===== config.mk =====
export PLATFORM = ihp-sg13g2
export DESIGN_NAME = connect4_turn_ctrl
export DESIGN_NICKNAME = d
export VERILOG_FILES = /design/src/rtl/connect4_tipos_pkg.sv /design/src/rtl/connect4_turn_timer.sv /design/src/rtl/connect4_turn_ctrl.sv
export SDC_FILE = /design/constraint.sdc
export NUM_CORES = 1
export LEC_CHECK = 0
export ABC_AREA = 0
export BUFFER_PORTS_ARGS = -buffer_cell sg13g2_buf_2
export CORE_ASPECT_RATIO = 1.75
export CORE_MARGIN = 25
export CORE_UTILIZATION = 45
export CTS_CLUSTER_DIAMETER = 50
export DETAILED_ROUTE_END_ITERATION = 10
export GPL_TIMING_DRIVEN = 0
export PLACE_DENSITY_LB_ADDON = 0.08
export SYNTH_ARGS = -nofsm -noshare
export SYNTH_HDL_FRONTEND = slang
export SYNTH_SLANG_ARGS = --single-unit

===== constraint.sdc =====
create_clock -name clk -period 3 [get_ports clk]
set_clock_uncertainty 0.1 [all_clocks]
set_input_delay 0.15 -clock clk [delete_from_list [all_inputs] [get_ports clk]]
set_output_delay 0.15 -clock clk [all_outputs]
set_load 0.005 [all_outputs]

===== src/rtl/connect4_tipos_pkg.sv =====
// connect4_tipos: shared Connect-4 game types
package connect4_tipos;
    typedef enum logic [1:0] {VACIA, FICHA_1, FICHA_2, FICHA_X} celda_t;
    typedef enum logic [2:0] {
        INICIO, MENU, JUGADOR_INICIAL, TURNO, VERIFICAR, RANDOM, EVALUAR, FIN_JUEGO
    } connect4_turn_state_t;
endpackage


===== src/rtl/connect4_turn_timer.sv =====
// connect4_turn_timer: per-turn down-counter with load, enable and zero flag
module connect4_turn_timer #(
    parameter int TURN_CYCLES = 50_000_000,
    localparam int TW = $clog2(TURN_CYCLES)
) (
    input  logic          clk,
    input  logic          rst,
    input  logic          load,
    input  logic          en,
    output logic [TW-1:0] count,
    output logic          zero
);
    assign zero = count == '0;
    always_ff @(posedge clk)
        if (rst) count <= '0;
        else if (load) count <= TW'(TURN_CYCLES - 1);
        else if (en && !zero) count <= count - 1'b1;
endmodule


===== src/rtl/connect4_turn_ctrl.sv =====
// connect4_turn_ctrl: N-player turn sequencer with turn timer, retry limit and draw detection
module connect4_turn_ctrl
    import connect4_tipos::*;
#(
    parameter int NUM_PLAYERS = 2,
    parameter int TURN_CYCLES = 50_000_000,
    parameter int MAX_RETRIES = 3,
    parameter int BOARD_CELLS = 42,
    localparam int PW = $clog2(NUM_PLAYERS),
    localparam int TW = $clog2(TURN_CYCLES),
    localparam int MW = $clog2(BOARD_CELLS + 1)
) (
    input  logic                   clk,
    input  logic                   rst,
    input  logic                   inicio_juego,
    input  logic [PW-1:0]          jugador_inicial,
    input  logic                   t_jugada,
    input  logic                   valido,
    input  logic                   gano,
    input  logic                   random_valido,
    input  logic                   volver_inicio,
    output logic [PW-1:0]          jugador,
    output logic [NUM_PLAYERS-1:0] en_turno,
    output logic                   en_verificar,
    output logic                   en_random,
    output logic [TW-1:0]          tiempo_restante,
    output logic                   fin_juego,
    output logic [PW-1:0]          ganador,
    output logic                   empate
);
    localparam int RW = $clog2(MAX_RETRIES + 1);
    connect4_turn_state_t state;
    logic [MW-1:0] moves;
    logic [RW-1:0] retries;
    logic t_load, t_en, t_zero, last_move;
    assign last_move = moves == MW'(BOARD_CELLS - 1);
    // reload on game start and on every hand-over to the next player
    assign t_load = state == JUGADOR_INICIAL || (state == EVALUAR && !gano && !last_move);
    assign t_en = state == TURNO && !t_jugada;
    connect4_turn_timer #(.TURN_CYCLES(TURN_CYCLES)) u_timer (
        .clk(clk),
        .rst(rst),
        .load(t_load),
        .en(t_en),
        .count(tiempo_restante),
        .zero(t_zero)
    );
    assign en_turno = (state == TURNO) ? NUM_PLAYERS'(1) << jugador : '0;
    assign en_verificar = state == VERIFICAR;
    assign en_random = state == RANDOM;
    assign fin_juego = state == FIN_JUEGO;
    always_ff @(posedge clk)
        if (rst) begin
            state <= INICIO;
            jugador <= '0;
            moves <= '0;
            retries <= '0;
            ganador <= '0;
            empate <= 1'b0;
        end else
            case (state)
                INICIO: begin
                    moves <= '0;
                    retries <= '0;
                    ganador <= '0;
                    empate <= 1'b0;
                    state <= MENU;
                end
                MENU: if (inicio_juego) state <= JUGADOR_INICIAL;
                JUGADOR_INICIAL: begin
                    jugador <= (int'(jugador_inicial) >= NUM_PLAYERS) ? '0 : jugador_inicial;
                    state <= TURNO;
                end
                TURNO:
                    if (t_jugada) state <= VERIFICAR;
                    else if (t_zero) state <= RANDOM;
                VERIFICAR:
                    if (valido) state <= EVALUAR;
                    else begin
                        retries <= retries + 1'b1;
                        state <= (retries == RW'(MAX_RETRIES - 1)) ? RANDOM : TURNO;
                    end
                RANDOM: if (random_valido) state <= EVALUAR;
                EVALUAR: begin
                    moves <= moves + 1'b1;
                    retries <= '0;
                    if (gano) begin
                        ganador <= jugador;
                        state <= FIN_JUEGO;
                    end else if (last_move) begin
                        empate <= 1'b1;
                        state <= FIN_JUEGO;
                    end else begin
                        jugador <= (jugador == PW'(NUM_PLAYERS - 1)) ? '0 : jugador + 1'b1;
                        state <= TURNO;
                    end
                end
                FIN_JUEGO: if (volver_inicio) state <= INICIO;
                default: state <= INICIO;
            endcase
endmodule


==> impl_metrics.tcl <==
set metrics [dict create \
    outcome "complete, no violations" \
    grt_antenna_before_repair 0 \
    drive_gt1_frac 0.1680 \
    postCtsSetupRepairBufs 0 \
    synth.most_common_cell "dfrbpq_1" \
    fmax_ghz 0.5062 \
    critical_path_required_ns 3.01 \
    final_cells 387 \
    power.total_uw 2152 \
    cts.clk_slew.worst_paths_ns 0.04 \
    wl_per_cell_um 24.84 \
    grt_pass1_vias 2229 \
    ys_seq_elements 40 \
    vias 2333 \
    hold_class "input pin to flop" \
    cts.sinks 40 \
    crit_arrival_ns 1.98 \
    fin_crit_ns 1.976 \
    synth_flop_cell "dfrbpq_1" \
    drc_errors 0 \
    p_leak_uw 0.2859 \
    hpwl_um 7724 \
    core-area_mm2 0.009624 \
    fp.dieArea_mm2 0.02287 \
    ys_seq_area_frac 0.4362 \
    worst_ir_drop_vdd_mv 1.683 \
    drv_fanout 0 \
    syn_area_per_cell_um2 15.65 \
    htreeDepth 3 \
    tap_cells 0 \
    synthTopCellsByArea "dfrbpq_1, a21oi_1, o21ai_1, and4_1, nor2_1" \
    grt_pass1_wl_um 14880 \
    area_delta_synth_final_pct 19.47 \
    syn_area_mm2 0.004492 \
    io_buffers 41 \
    post-route-util 0.5577 \
    period_share 0.6585 \
    ctsRootBufferMaster "buf_4" \
    cts_buffers 9 \
    routabilityCongestion 0.5088 \
    wirelength_um 9614 \
    yosys.area.top_type_share 0.4362 \
    nets 398 \
    grtUsageTotal 0.05947 \
    cts_tree "done" \
    synth.distinct_cells 32 \
    grt_max_degree 9 \
    worst_setup_path_start_kind "flop" \
    syn-instance-count 287 \
    first_iter_violations 116 \
    start_util 0.4668 \
    powerDensity_mw_per_mm2 401.0 \
    ant_nets 0 \
    maxCapViolations 0 \
    worstPathMaxFanout 8 \
    rows 34 \
    crit_type "flop to flop" \
    antenna_cells 0 \
    die_h_um 182.2 \
    dr.pass1.iters 4 \
    die_x_um 125.5 \
    io-pin-count 43 \
    setup_viol 0 \
    slew_headroom 0.8653 \
    dp_cells 377 \
    synth_top_area_cell "dfrbpq_1" \
    routed_via_density 6.028 \
    finalMaxSlewViolations 0 \
    cp-end-kind "flop" \
    hold_viol_final 0 \
    clk_latency_ns 0.24 \
    tightest_slew_ns 0.3378 \
    setup_tns_ns 0 \
    clockBufferDepth 2 \
    yosys_warnings 1 \
    grt-ovfl-total 0 \
    cts_resized 0 \
    rsz0062_at_grt "false" \
    synth_common_cells "dfrbpq_1, a21oi_1, o21ai_1" \
]
flip-flops by register name, indices dropped and copies added, names as in the netlist:
| signal | cells |
|---|---|
| jugador | 1 |
| u_timer.count | 26 |
| state | 3 |
| ganador | 1 |
| empate | 1 |
| moves | 6 |
| retries | 2 |
cell type report:
type	count	area, um^2
inverter	16	87.09
buffer	14	188.7
fill	563	4257
clock buffer	9	130.6
multi-input combinational	216	2250
timing repair buffer	52	460.9
tie	40	290.3
sequential	40	1960
critical path: stages, from the launching register on:
cell and delay [ns]:
dfrbpq_1 0.23, nor4_2 0.24, nand4_1 0.36, o21ai_1 0.37, buf_8 0.16, buf_1 0.17
xor2_1 0.15, a21oi_1 0.08
timing repair:
item	4_1_cts	5_1_grt
endpoints found under the setup margin	0	0
hold endpoints to repair	2	0
hold buffers	1	0
logic make-up after synthesis:
logic type	after synthesis	synth area share
AOI/OAI and AO/OA	63	0.1361
xor gates and xnor gates	8	0.02585
buffers and inverters	30	0.06139
DFF	40	0.4362
muxes	4	0.01616
other	1	0.001616
and+or+nand+nor	141	0.3227
worst paths after layout:
path | from | end | slack (ns) | cells after the start
max | u_timer.count[14]$_SDFFE_PP0P_ | u_timer.count[5]$_SDFFE_PP0P_ | 1.02 | 7
min reg2reg | ganador$_SDFFE_PP0P_ | ganador$_SDFFE_PP0P_ | 0.20 | 2
min | gano | ganador$_SDFFE_PP0P_ | 0.03 | 3
max reg2reg | u_timer.count[14]$_SDFFE_PP0P_ | u_timer.count[5]$_SDFFE_PP0P_ | 1.02 | 7
power by group:
group | switching [uW] | internal, uW | total (uW)
logic | 489 | 406 | 895
registers | 115 | 911 | 1030
clock network | 121 | 110 | 231
total | 725 | 1430 | 2150
layout by cell type (no fill, tap or decap), drive strengths merged, types with 5 or more instances in the layout:
cell type	n
inv	16
nand3b	7
a21oi	31
a22oi	5
nor2b	12
and4	9
and2	9
o21ai	20
nand2	14
nor4	11
tiehi	40
or2	11
buf	74
nand3	9
nand4	7
nor3	16
or3	9
nor2	18
dfrbpq	40
per-stage QoR:
stage               cell area (um^2)  hold WS [ns]  setup slack, ns
finish                          5367       0.02902            1.024
global route                    5367       0.01500           0.9128
CTS                             5367       0.02639            1.038
detailed placement              5220        0.1766            1.058
global placement                5147        0.1947            1.299
floorplan                       4776        0.1588            1.610
metal layers:
layer	wire (um)	GRT usage	vias to the layer above	part of all wire
Metal4	336	0	0	0.035
Metal5	0	0	-	0
Metal1	-	-	1235	-
Metal3	3573	0.07511	65	0.37
Metal2	5704	0.1741	1033	0.59
Power figures use the tool's default switching activity.
